[config.mk]
export PLATFORM = asap7
export DESIGN_NAME = uart_byte_receiver
export DESIGN_NICKNAME = d
export VERILOG_FILES = /design/src/rtl/uart_byte_receiver.sv
export SDC_FILE = /design/constraint.sdc
export NUM_CORES = 1
export LEC_CHECK = 0
export BUFFER_PORTS_ARGS = -buffer_cell BUFx2_ASAP7_75t_R
export CAP_MARGIN = 20
export CELL_PAD_IN_SITES_DETAIL_PLACEMENT = 0
export CELL_PAD_IN_SITES_GLOBAL_PLACEMENT = 1
export CORE_UTILIZATION = 44
export CORNER = TC
export CTS_BUF_LIST = BUFx16f_ASAP7_75t_R
export DETAILED_ROUTE_END_ITERATION = 12
export PLACE_DENSITY = 0.78
export SETUP_SLACK_MARGIN = 10.0
export SLEW_MARGIN = 20
export SYNTH_ARGS = -nofsm -noshare
export SYNTH_HDL_FRONTEND = slang
export SYNTH_SLANG_ARGS = --single-unit
[constraint.sdc]
# times in ps, capacitances in fF
create_clock -name clock_144mhz -period 280 [get_ports clock_144mhz]
set_input_delay 14 -clock clock_144mhz [delete_from_list [all_inputs] [get_ports clock_144mhz]]
set_output_delay 14 -clock clock_144mhz [all_outputs]
set_load 1 [all_outputs]
[src/rtl/uart_byte_receiver.sv]
// 8N1 UART receiver with a 2-flop input synchronizer, mid-bit sampling FSM and a
// small byte FIFO that presents received bytes over a valid/ready interface.
module uart_byte_receiver #(
  parameter int CLOCKS_PER_BIT = 1250,
  parameter int FIFO_DEPTH     = 4
) (
  input  logic                               clock_144mhz,
  input  logic                               reset_n,
  input  logic                               uart_rx,
  output logic [7:0]                         rx_data,
  output logic                               rx_valid,
  input  logic                               rx_ready,
  output logic [$clog2(FIFO_DEPTH+1)-1:0]    rx_level,
  output logic                               framing_error,
  output logic                               overrun
);

  localparam int CNT_W = $clog2(CLOCKS_PER_BIT);
  localparam int PTR_W = $clog2(FIFO_DEPTH);
  localparam int LVL_W = $clog2(FIFO_DEPTH + 1);

  localparam logic [CNT_W-1:0] HALF_M1  = CNT_W'(CLOCKS_PER_BIT / 2 - 1);
  localparam logic [CNT_W-1:0] BIT_M1   = CNT_W'(CLOCKS_PER_BIT - 1);
  localparam logic [CNT_W-1:0] CNT_ONE  = CNT_W'(1);
  localparam logic [PTR_W-1:0] PTR_ONE  = PTR_W'(1);
  localparam logic [LVL_W-1:0] LVL_ONE  = LVL_W'(1);
  localparam logic [LVL_W-1:0] FULL_LVL = LVL_W'(FIFO_DEPTH);

  typedef enum logic [2:0] {
    S_IDLE,
    S_START,
    S_DATA,
    S_STOP,
    S_WAIT_IDLE
  } state_e;

  logic             sync1_q;
  logic             rx_s_q;
  state_e           state_q;
  logic [CNT_W-1:0] cnt_q;
  logic [2:0]       bit_idx_q;
  logic [7:0]       shift_q;
  logic             framing_error_q;

  logic [7:0]       mem_q [FIFO_DEPTH];
  logic [PTR_W-1:0] wr_ptr_q;
  logic [PTR_W-1:0] rd_ptr_q;
  logic [LVL_W-1:0] level_q;
  logic [LVL_W-1:0] level_d;
  logic             overrun_q;

  logic             bit_tick;
  logic             push;
  logic             pop;
  logic             full;
  logic             wr_en;

  // Input synchronizer; flops reset to the idle-high line level.
  always_ff @(posedge clock_144mhz) begin
    if (!reset_n) begin
      sync1_q <= 1'b1;
      rx_s_q  <= 1'b1;
    end else begin
      sync1_q <= uart_rx;
      rx_s_q  <= sync1_q;
    end
  end

  assign bit_tick = (cnt_q == '0);
  assign push     = (state_q == S_STOP) && bit_tick && rx_s_q;

  // Receive FSM: the counter only runs while a frame is in progress.
  always_ff @(posedge clock_144mhz) begin
    if (!reset_n) begin
      state_q         <= S_IDLE;
      cnt_q           <= '0;
      bit_idx_q       <= '0;
      framing_error_q <= 1'b0;
    end else begin
      framing_error_q <= 1'b0;
      case (state_q)
        S_IDLE: begin
          if (!rx_s_q) begin
            state_q <= S_START;
            cnt_q   <= HALF_M1;
          end
        end
        S_START: begin
          if (bit_tick) begin
            if (!rx_s_q) begin
              state_q   <= S_DATA;
              cnt_q     <= BIT_M1;
              bit_idx_q <= '0;
            end else begin
              state_q <= S_IDLE;
            end
          end else begin
            cnt_q <= cnt_q - CNT_ONE;
          end
        end
        S_DATA: begin
          if (bit_tick) begin
            cnt_q <= BIT_M1;
            if (bit_idx_q == 3'd7) begin
              state_q <= S_STOP;
            end else begin
              bit_idx_q <= bit_idx_q + 3'd1;
            end
          end else begin
            cnt_q <= cnt_q - CNT_ONE;
          end
        end
        S_STOP: begin
          if (bit_tick) begin
            if (rx_s_q) begin
              state_q <= S_IDLE;
            end else begin
              state_q         <= S_WAIT_IDLE;
              framing_error_q <= 1'b1;
            end
          end else begin
            cnt_q <= cnt_q - CNT_ONE;
          end
        end
        S_WAIT_IDLE: begin
          if (rx_s_q) begin
            state_q <= S_IDLE;
          end
        end
        default: state_q <= S_IDLE;
      endcase
    end
  end

  always_ff @(posedge clock_144mhz) begin
    if ((state_q == S_DATA) && bit_tick) begin
      shift_q <= {rx_s_q, shift_q[7:1]};
    end
  end

  // Byte FIFO: a pop frees a slot in the same cycle, so push-while-full-with-pop is accepted.
  assign pop   = (level_q != '0) && rx_ready;
  assign full  = (level_q == FULL_LVL);
  assign wr_en = push && (!full || pop);

  always_comb begin
    level_d = level_q;
    case ({wr_en, pop})
      2'b10:   level_d = level_q + LVL_ONE;
      2'b01:   level_d = level_q - LVL_ONE;
      default: level_d = level_q;
    endcase
  end

  always_ff @(posedge clock_144mhz) begin
    if (!reset_n) begin
      wr_ptr_q  <= '0;
      rd_ptr_q  <= '0;
      level_q   <= '0;
      overrun_q <= 1'b0;
    end else begin
      level_q   <= level_d;
      overrun_q <= push && full && !pop;
      if (wr_en) begin
        wr_ptr_q <= wr_ptr_q + PTR_ONE;
      end
      if (pop) begin
        rd_ptr_q <= rd_ptr_q + PTR_ONE;
      end
    end
  end

  always_ff @(posedge clock_144mhz) begin
    if (wr_en) begin
      mem_q[wr_ptr_q] <= shift_q;
    end
  end

  assign rx_valid      = (level_q != '0);
  assign rx_data       = rx_valid ? mem_q[rd_ptr_q] : 8'h00;
  assign rx_level      = level_q;
  assign framing_error = framing_error_q;
  assign overrun       = overrun_q;

endmodule

Yosys cells after proc, flatten, opt, wreduce, memory -nomap -nowiden --
Memories as Yosys holds them, arrays and structs flattened. A register that Yosys moved wholly into a read port is not among the register bits. Cells that the tools add are included.
Word-level totals: bits in writable memories 32, input bits 4, word-level logic and storage cells 83, output and inout bits 14, bits in registers 36, memories 1
Memories:
- mem_q | depth 4, width 8, rd ports 1, clocked after memory_dff 1, wr ports 1, line 45 | logic [7:0] mem_q [FIFO_DEPTH];
Cells by class: reduce and logical (&&, ||, !) cells 20, muxes and demuxes 27, add/sub/neg operators 6, eq/ne operators 18
Operators by type and width (number):
- $mux 11 | 5
- $pmux 11 s4 | 1
- $mux 3 | 11
- $ne 2x2->1 const B | 9
- $pmux 3 s5 | 1
- $pmux 3 s2 | 2
- $logic_not 11->1 | 1
- $sub 11x1->11 const B | 1
- $eq 3x3->1 const B | 3
- $mux 8 | 1
- $logic_and 1x1->1 | 7
- $add 3x1->3 const B | 2
- $eq 3x2->1 const B | 2
- $mux 2 | 3
- $reduce_and 6->1 | 1
- $reduce_and 5->1 | 1
- $add 2x1->2 const B | 2
- $reduce_and 4->1 | 1
- $reduce_bool 2->1 | 2
- $reduce_bool 4->1 | 1
- $eq 3x1->1 const B | 1
- $logic_not 3->1 | 1
- $mux 1 | 3
- $ne 3x3->1 const B | 1
- 7 further kinds | 8

Depth between registers and ports, before layout --
Gate-level depths: netlist of run 1.
word-level depth 6, gate-level depth with buffers 7, mapped depth without buffers 5

Least setup slack after synthesis of run 1 --
OpenSTA, ideal clock, no wires.
path kind reg-to-reg, from reg state_q[1], to mem mem_q[3][0], slack -6.8 ps, arrival 265.5 ps, stages on the path, launching flop included 7, buffers on the path 1, library setup time 21.3 ps, required time 258.7 ps, cell sequence DFFHQNx1 > OR2x2 > OR5x1 > OR5x1 > BUFx3 > AND2x2 > AOI21x1
On the way: word-level cells in the longest chain between the ends 6
RTL lines:
- from (decl) | line 39 | state_e state_q;
- from (signal assigned) | line 75 | state_q <= S_IDLE;
- from (signal assigned) | line 84 | state_q <= S_START;
- from (signal assigned) | line 91 | state_q <= S_DATA;
- $eq 3x2->1 | line 70 | assign push = (state_q == S_STOP) && bit_tick && rx_s_q;
- $logic_and 1x1->1 (2 in a row) | line 70
- $logic_and 1x1->1 | line 144 | assign wr_en = push && (!full || pop);
- $mux 1 | line 174 | if (wr_en) begin
- $mux 1 (not written as such) | line 175 | mem_q[wr_ptr_q] <= shift_q;
- to (decl) | line 45
Every way passes these cells.

Worst setup path in the final report of run 1 --
from reg cnt_q[7], to reg bit_idx_q[2]
On the way: word-level cells in the longest chain between the ends 3, elaborated cells between the ends (all ways) 4, those cells by class eq/ne (2); reduce/logical (2)
RTL lines:
- from (decl) | line 40 | logic [CNT_W-1:0] cnt_q;
- from (signal assigned) | line 98 | cnt_q <= cnt_q - CNT_ONE;
- from (signal assigned) | line 110 | cnt_q <= cnt_q - CNT_ONE;
- from (signal assigned) | line 122 | cnt_q <= cnt_q - CNT_ONE;
- $logic_not 11->1 * | line 69 | assign bit_tick = (cnt_q == '0);
- $ne 2x2->1 (no source line)
- $reduce_and 5->1 (no source line) *
- to (signal assigned) | line 107 | bit_idx_q <= bit_idx_q + 3'd1;
- to (decl) | line 41 | logic [2:0] bit_idx_q;
Mark *: on every way between the ends. The rest lies on a longest branch, timed or not. A chain may end at the register's enable or synchronous reset.

==> summary.txt, run 1 <==
Status
  – Status: finished clean

Final layout
  – P&R area growth vs syn: 17.2%
  – Final-layout fill cell count: slightly above 600
  – Antenna diode count: 0
  – Nets@finish: ~440
  – Share of layout cells above drive strength 1: 42.7%
  – Core Util, Final: about 53%
  – Non-Filler Instances: ~520

Place
  – Gpl congestion: 0.505
  – Port buffer count: 17
  – Inst Count DP: roughly 500
  – Detailed placement HPWL: 660 um

Setup path
  – Setup CP Type: reg -> reg
  – Buf/Inv on CP: 0
  – Crit-path slowest cell: DFFHQNx1
  – Worst path arrival time: 298 ps
  – Startpoint type of the worst setup path: flop
  – Crit path max fanout: 6
  – Worst path max stage delay: 54 ps
  – Critical Path RT: 313 ps
  – CP top delay family: simple AND/OR/NAND/NOR gates
  – CP endpoint kind: flop
  – Crit path cell chain: AND4x2, AND3x4, OA21x2, AND5x1, OA31x2

Power and ir drop
  – Power Total: 0.000883 W
  – Pleak: approximately 63 nW
  – Max IR drop VDD: around 12 mV
  – PD cells: between 10000 and 15000 mW/mm^2
  – Flop pwr share: 35.9%
  – Combinational power share: between 10% and 20%
  – Int Pwr: 0.000664 W
  – Switching Fraction: 24.8%
  – NetSw: 0.000219 W
  – Clock power frac: a little under half

CTS
  – # clock sinks: 70
  – Clock root cell: BUFx16f
  – Total CTS buffers: 9
  – Worst skew pair latency: between 40 and 50 ps
  – H-tree Lvls: 3
  – CTS tree: done
  – Clock Pin Slew Worst Setup and Hold Paths: ~11 ps
  – Clock Tree Buf Depth: 2

Detailed routing
  – ANT nets after route: 0
  – Drt first pass iters: 3
  – Number of vias per cell: roughly 6.5
  – DR vias: 3379
  – Drt wl/cell: 1.68 um
  – 1st-iter DRT viols: 86
  – Remaining DRCs: 0
  – DRT Wirelength: 870 um

Hold path
  – Worst min-delay path class: in -> reg

Global routing
  – Global-route wire length before repair: 1.49 mm
  – Vias in the first global route: roughly 3200
  – Overall Global Routing Usage: under 10%
  – Total gr overflow: 0
  – Pin count of the biggest net entering global routing: 33

Yosys
  – Synth top area cells: DFFHQNx1, AOI21x1, AND2x2
  – Seq/Total Area, Yosys: 39.5%
  – Most frequent cells after synthesis: DFFHQNx1, AOI21x1, AND2x2
  – Async set-or-reset flop fraction in the synthesized netlist: 0%
  – Cell Area, Synth: 51.7 sq um
  – Yosys warnings: 1
  – Share of the synthesized area in the top cell type: 39.5%
  – Syn avg cell area: approximately 0.13 sq um
  – Syn_nets: slightly above 400
  – Dominant cell type by area after synthesis: DFFHQNx1
  – Primary FF master, synth: DFFHQNx1
  – Post-synth cell types: 31
  – Synth Instances: 399
  – Yosys reg bits: 70
  – Count leader, synth: DFFHQNx1

Timing
  – Final Max Tran Viols: 0
  – Hold slack: approximately 7.6 ps
  – Final TNS setup: 0 ps
  – Fmax: ~3.8 GHz
  – Final period util: 94.9%
  – RSZ-0062 raised after global routing: yes
  – Final setup vio count: 0
  – Clk_skew: 3.53 ps
  – Final Hold Vio Count: 0
  – Slew headroom: approximately two thirds
  – Fin crit period: around 270 ps
  – Worst-Margin Slew: 104 ps

Floorplan
  – Starting Density: 45.4%
  – Die Footprint: 165 sq um
  – Io pins: 18
  – Core Region: about 110 sq um
  – Row cnt: 39
  – Die Y: around 13 um
  – Die X: around 13 um

Flow run
  – Max-cap viol count: 0
==> state kept, by name (all words and copies together) (netlist names), named ones only <==
register       cells
shift_q            8
sync1_q            1
framing_error      1
cnt_q             11
overrun            1
rx_level           3
wr_ptr_q           2
state_q            3
rx_s_q             1
rd_ptr_q           2
bit_idx_q          3
mem_q             32
==> cell usage in the layout (no fill, tap or decap), drive strengths merged, types with 3 or more instances in the layout <==
cell type / synthesis / layout
XNOR2: 3 / 3
BUF: 26 / 62
AO32: 3 / 3
AND4: 10 / 10
AND2: 46 / 46
XOR2: 3 / 3
NOR2: 6 / 6
AOI21: 48 / 48
AND5: 4 / 4
DFFHQN: 70 / 70
AO21: 5 / 5
OAI21: 4 / 4
OA211: 27 / 27
INV: 39 / 44
OA21: 23 / 23
NAND2: 31 / 31
OR3: 6 / 6
OR5: 6 / 6
AND3: 28 / 28
OR2: 4 / 4
NAND3: 4 / 4
==> final cells by class <==
cell class              count  area, sq um  area share [%]
clock buffers              11         3.53            5.82
repair buffers             51         4.46            7.36
multi-input cells         264         27.7            45.8
inverters                  39         1.71            2.82
flip-flops and latches     70         20.4            33.7
clock inverters             5        0.423           0.698
well taps                  78         2.27            3.75
==> logic make-up (layout without fill, tap and decap cells) <==
kind of cell	after synthesis	in the layout	synth area share [%]
flops	70	70	39.5
compound gates	111	111	24.3
simple gates	147	147	27.1
xor+xnor	6	6	1.86
buf+inv	65	106	7.25
==> final timing paths <==
| check | to | startpoint | cells after the start | slack, ps |
|---|---|---|---|---|
| hold reg to reg | rx_s_q$_SDFF_PN1_ | sync1_q$_SDFF_PN1_ | 1 | 44 |
| setup / recovery | bit_idx_q[2]$_SDFFE_PN0P_ | cnt_q[7]$_SDFFE_PN0P_ | 5 | 14 |
| hold / removal | sync1_q$_SDFF_PN1_ | uart_rx | 3 | 8 |
| setup reg to reg | bit_idx_q[2]$_SDFFE_PN0P_ | cnt_q[7]$_SDFFE_PN0P_ | 5 | 14 |
==> power groups by stage <==
stage,sequential [W],clock [W],combinational [W]
after floorplan,0.000324,0,0.000111
after global routing,0.000317,0.000432,0.000157
after CTS,0.000317,0.000421,0.000146
after global placement,0.000324,0,0.000144
final,0.000317,0.000417,0.000149
after detailed placement,0.000324,0,0.000145
==> metrics by stage <==
step | cell area, sq um | setup WS (ps)
final | 60.6 | 14.3
after global routing | 60.6 | 4.79
after CTS | 60.3 | 10.6
after detailed placement | 56.3 | 4.51
after global placement | 56.3 | 8.06
after floorplan | 51.8 | 1.38
==> layer usage <==
metal	GRT usage, %	wire, um	vias to the layer above
M1	-	-	1443
M4	2.09	41	21
M7	0	0	-
M6	0	0	0
M5	2.43	22	0
M2	16.4	386	1813
M3	13.2	420	102
==> worst reg2reg max path, stage by stage (launching register included) <==
cell and delay, ps:
DFFHQNx1 54, AND4x2 53, AND3x4 41, OA21x2 34, AND5x1 42, OA31x2 28
==> repair_timing <==
| action | in CTS | in global routing |
|---|---|---|
| resized for setup | 2 | 6 |
| endpoints found under the hold margin | 1 | 0 |
| setup endpoints to repair | 8 | 48 |
| pin swaps | 0 | 4 |
| hold buffers | 1 | 0 |
| setup buffers | 0 | 2 |
No activity file was read; power rests on OpenSTA's default activity.
==> run 2, diff against run 1 <==
- CTS_BUF_LIST: BUFx16f_ASAP7_75t_R -> unset
==> summary.txt, run 2 (same netlist as run 1, synthesis figures left out) <==
Timing
  – Fmax: 3.72 GHz (was 3.76 GHz)
  – RSZ-0062 raised after global routing: yes (unchanged)
  – Final Max Tran Viols: 0 (unchanged)
  – Final period util: 95.9% (was 94.9%)
  – Clk_skew: 4.46 ps (was 3.53 ps)
  – Final setup vio count: 0 (unchanged)
  – Final Hold Vio Count: 0 (unchanged)
  – Worst-Margin Slew: 106 ps (was 104 ps)
  – Fin crit period: 268 ps (was 266 ps)
  – Slew headroom: 67.0% (was 67.5%)
  – Final TNS setup: 0 ps (unchanged)

Status
  – Status: finished clean (unchanged)

Place
  – Placed instance area: 56.3 sq um (unchanged)
  – Detailed placement HPWL: 660 um (unchanged)
  – Gpl congestion: 0.505 (unchanged)
  – Port buffer count: 17 (unchanged)

Final layout
  – P&R area growth vs syn: 16.7% (was 17.2%)
  – Share of layout cells above drive strength 1: 44.3% (was 42.7%)
  – Final instance area: 60.3 sq um (was 60.6 sq um)
  – Biggest regs: mem_q: 32 flops, cnt_q: 11 flops, shift_q: 8 flops (unchanged)
  – Antenna diode count: 0 (unchanged)
  – Area of the multi-input gates: 28.1 sq um (was 27.7 sq um)
  – Reg area: 20.4 sq um (unchanged)
  – Top reg by flops: mem_q (unchanged)
  – Number of flip-flops under the largest register name: 32 (unchanged)
  – Commonest non-fill, non-tap cells in the layout: DFFHQNx1, AOI21x1, AND2x2 (unchanged)
  – Commonest non-fill, non-tap cell in the layout: DFFHQNx1 (unchanged)
  – Nets@finish: 450 (was 439)
  – Final-layout fill cell count: 620 (was 618)

Detailed routing
  – DRT M2 WL: 390 um (was 386 um)
  – Highest metal used: M5 (unchanged)
  – M3 routed WL: 433 um (was 420 um)
  – 1st-iter DRT viols: 86 (unchanged)
  – Remaining DRCs: 0 (unchanged)
  – DR vias: 3443 (was 3379)
  – Number of vias per cell: 6.51 (was 6.52)
  – ANT nets after route: 0 (unchanged)
  – DRT Wirelength: 889 um (was 870 um)
  – Drt wl/cell: 1.68 um (about the same)
  – DR WL M4: 41 um (unchanged)
  – Drt first pass iters: 2 (was 3)

Global routing
  – Global-route wire length before repair: 1.51 mm (was 1.49 mm)
  – Total gr overflow: 0 (unchanged)
  – Pin count of the biggest net entering global routing: 33 (unchanged)
  – Vias in the first global route: 3257 (was 3239)
  – Overall Global Routing Usage: 7.04% (was 6.96%)

Floorplan
  – Core Region: 114 sq um (unchanged)
  – Die Y: 12.8 um (unchanged)
  – Starting Density: 45.4% (unchanged)
  – Die Footprint: 165 sq um (unchanged)
  – Io pins: 18 (unchanged)
  – Die X: 12.8 um (unchanged)
  – Row cnt: 39 (unchanged)

Setup path
  – CP endpoint kind: flop (unchanged)
  – Reg-to-reg slack, setup: 12 ps (was 14 ps)
  – FF-to-FF End: mem_q[2][4]$_DFFE_PP_ (was bit_idx_q[2]$_SDFFE_PN0P_)
  – Worst path arrival time: 319 ps (was 298 ps)
  – Critical Path RT: 330 ps (was 313 ps)
  – Setup CP Type: reg -> reg (unchanged)
  – Startpoint type of the worst setup path: flop (unchanged)
  – Crit path max fanout: 8 (was 6)
  – Register-to-Register Path Depth: 4 (was 5)
  – Crit Reg-Reg Startpoint: rx_s_q$_SDFF_PN1_ (was cnt_q[7]$_SDFFE_PN0P_)

CTS
  – Clock root cell: BUFx4 (was BUFx16f)
  – CTS tree: done (unchanged)
  – H-tree Lvls: 3 (unchanged)
  – Total CTS buffers: 9 (unchanged)
  – Clock Pin Slew Worst Setup and Hold Paths: 24 ps (was 11 ps)
  – Worst skew pair latency: 64 ps (was 47 ps)
  – Clock Tree Buf Depth: 2 (unchanged)
  – # clock sinks: 70 (unchanged)

Hold path
  – Hold_sp: reset_n (was uart_rx)
  – Worst min-delay path class: in -> reg (unchanged)
  – Hold path depth: 3 (unchanged)
  – Hold Path Sink: rx_s_q$_SDFF_PN1_ (was sync1_q$_SDFF_PN1_)

Power and ir drop
  – PD cells: 12200 mW/mm^2 (was 14600 mW/mm^2)
  – Pleak: 63.0 nW (was 63.4 nW)
  – Max IR drop VDD: 11.3 mV (was 11.6 mV)

Flow run
  – Max-cap viol count: 0 (unchanged)
[run 2: changes by cell type in the layout (fill, tap and decap cells not counted), moves of 2 or more]
| cell | delta |
|---|---|
| BUFx3 | +5 |
| BUFx10 | +2 |
| BUFx16f | -11 |
| BUFx4 | +9 |
| AND2x4 | +2 |
| AND2x2 | -2 |
| BUFx2 | +4 |
| BUFx24 | +2 |
[run 2: report_power, final]
| part | internal (W) | total [W] | switching (W) |
|---|---|---|---|
| clock network | 0.000151 | 0.000267 | 0.000116 |
| logic | 0.0000808 | 0.000156 | 0.0000751 |
| registers | 0.000305 | 0.000311 | 0.00000597 |
[run 2: metrics by stage]
stage                     cells  utilization, %  hold slack (ps)  setup WS (ps)  power (W)
after floorplan             399               -             24.1           1.38   0.000436
final                       529            53.0             12.0           11.5   0.000734
after global placement      499            49.5             40.3           8.06   0.000468
after global routing        529            53.0             11.2           4.47   0.000756
after detailed placement    499            49.5             40.7           4.51   0.000469
after CTS                   521            52.2             2.36           10.5   0.000731
[run 2: repair_timing]
| item | CTS | global route |
|---|---|---|
| gates cloned | 1 | 1 |
| hold endpoints to repair | 4 | 1 |
| pin swaps | 1 | 4 |
| resized for setup | 8 | 7 |
| setup buffers | 1 | 6 |
| hold buffers | 4 | 1 |
| setup endpoints to repair | 29 | 44 |
[run 2: worst max path at each step]
| stage | start | endpoint | slack (ps) | cells past startpoint |
|---|---|---|---|---|
| 4_1_cts | flop | rx_data[3] | 10 | 5 |
| 2_1_floorplan | cnt_q[8]$_SDFFE_PN0P_ | bit_idx_q[2]$_SDFFE_PN0P_ | 1 | 5 |
| 5_1_grt | flop | rx_data[5] | 4 | 5 |
| 6_report | rx_s_q$_SDFF_PN1_ | mem_q[2][4]$_DFFE_PP_ | 12 | 4 |
| 3_3_place_gp | cnt_q[8]$_SDFFE_PN0P_ | mem_q[3][5]$_DFFE_PP_ | 8 | 5 |
| 3_5_place_dp | cnt_q[9]$_SDFFE_PN0P_ | mem_q[3][5]$_DFFE_PP_ | 5 | 5 |
[run 2: metal layers]
metal	up-vias	track usage, %
M1	1466	-
M2	1848	16.5
M3	104	13.5
M4	25	1.80
M5	0	2.66
M6	0	0
M7	-	0
[run 2: cell type report]
class,count,share of cell area (%)
sequential,70,33.9
clock inverter,4,0.604
clock buffer,12,3.31
inverter,39,2.83
tap,78,3.77
timing repair buffer,61,8.99
multi-input combinational,265,46.6
[run 2: critical path: stages, from the launching register on]
cell	delay [ps]
DFFHQNx2	76
OR5x1	58
OR5x2	75
AND2x2	31
AOI21x1	12
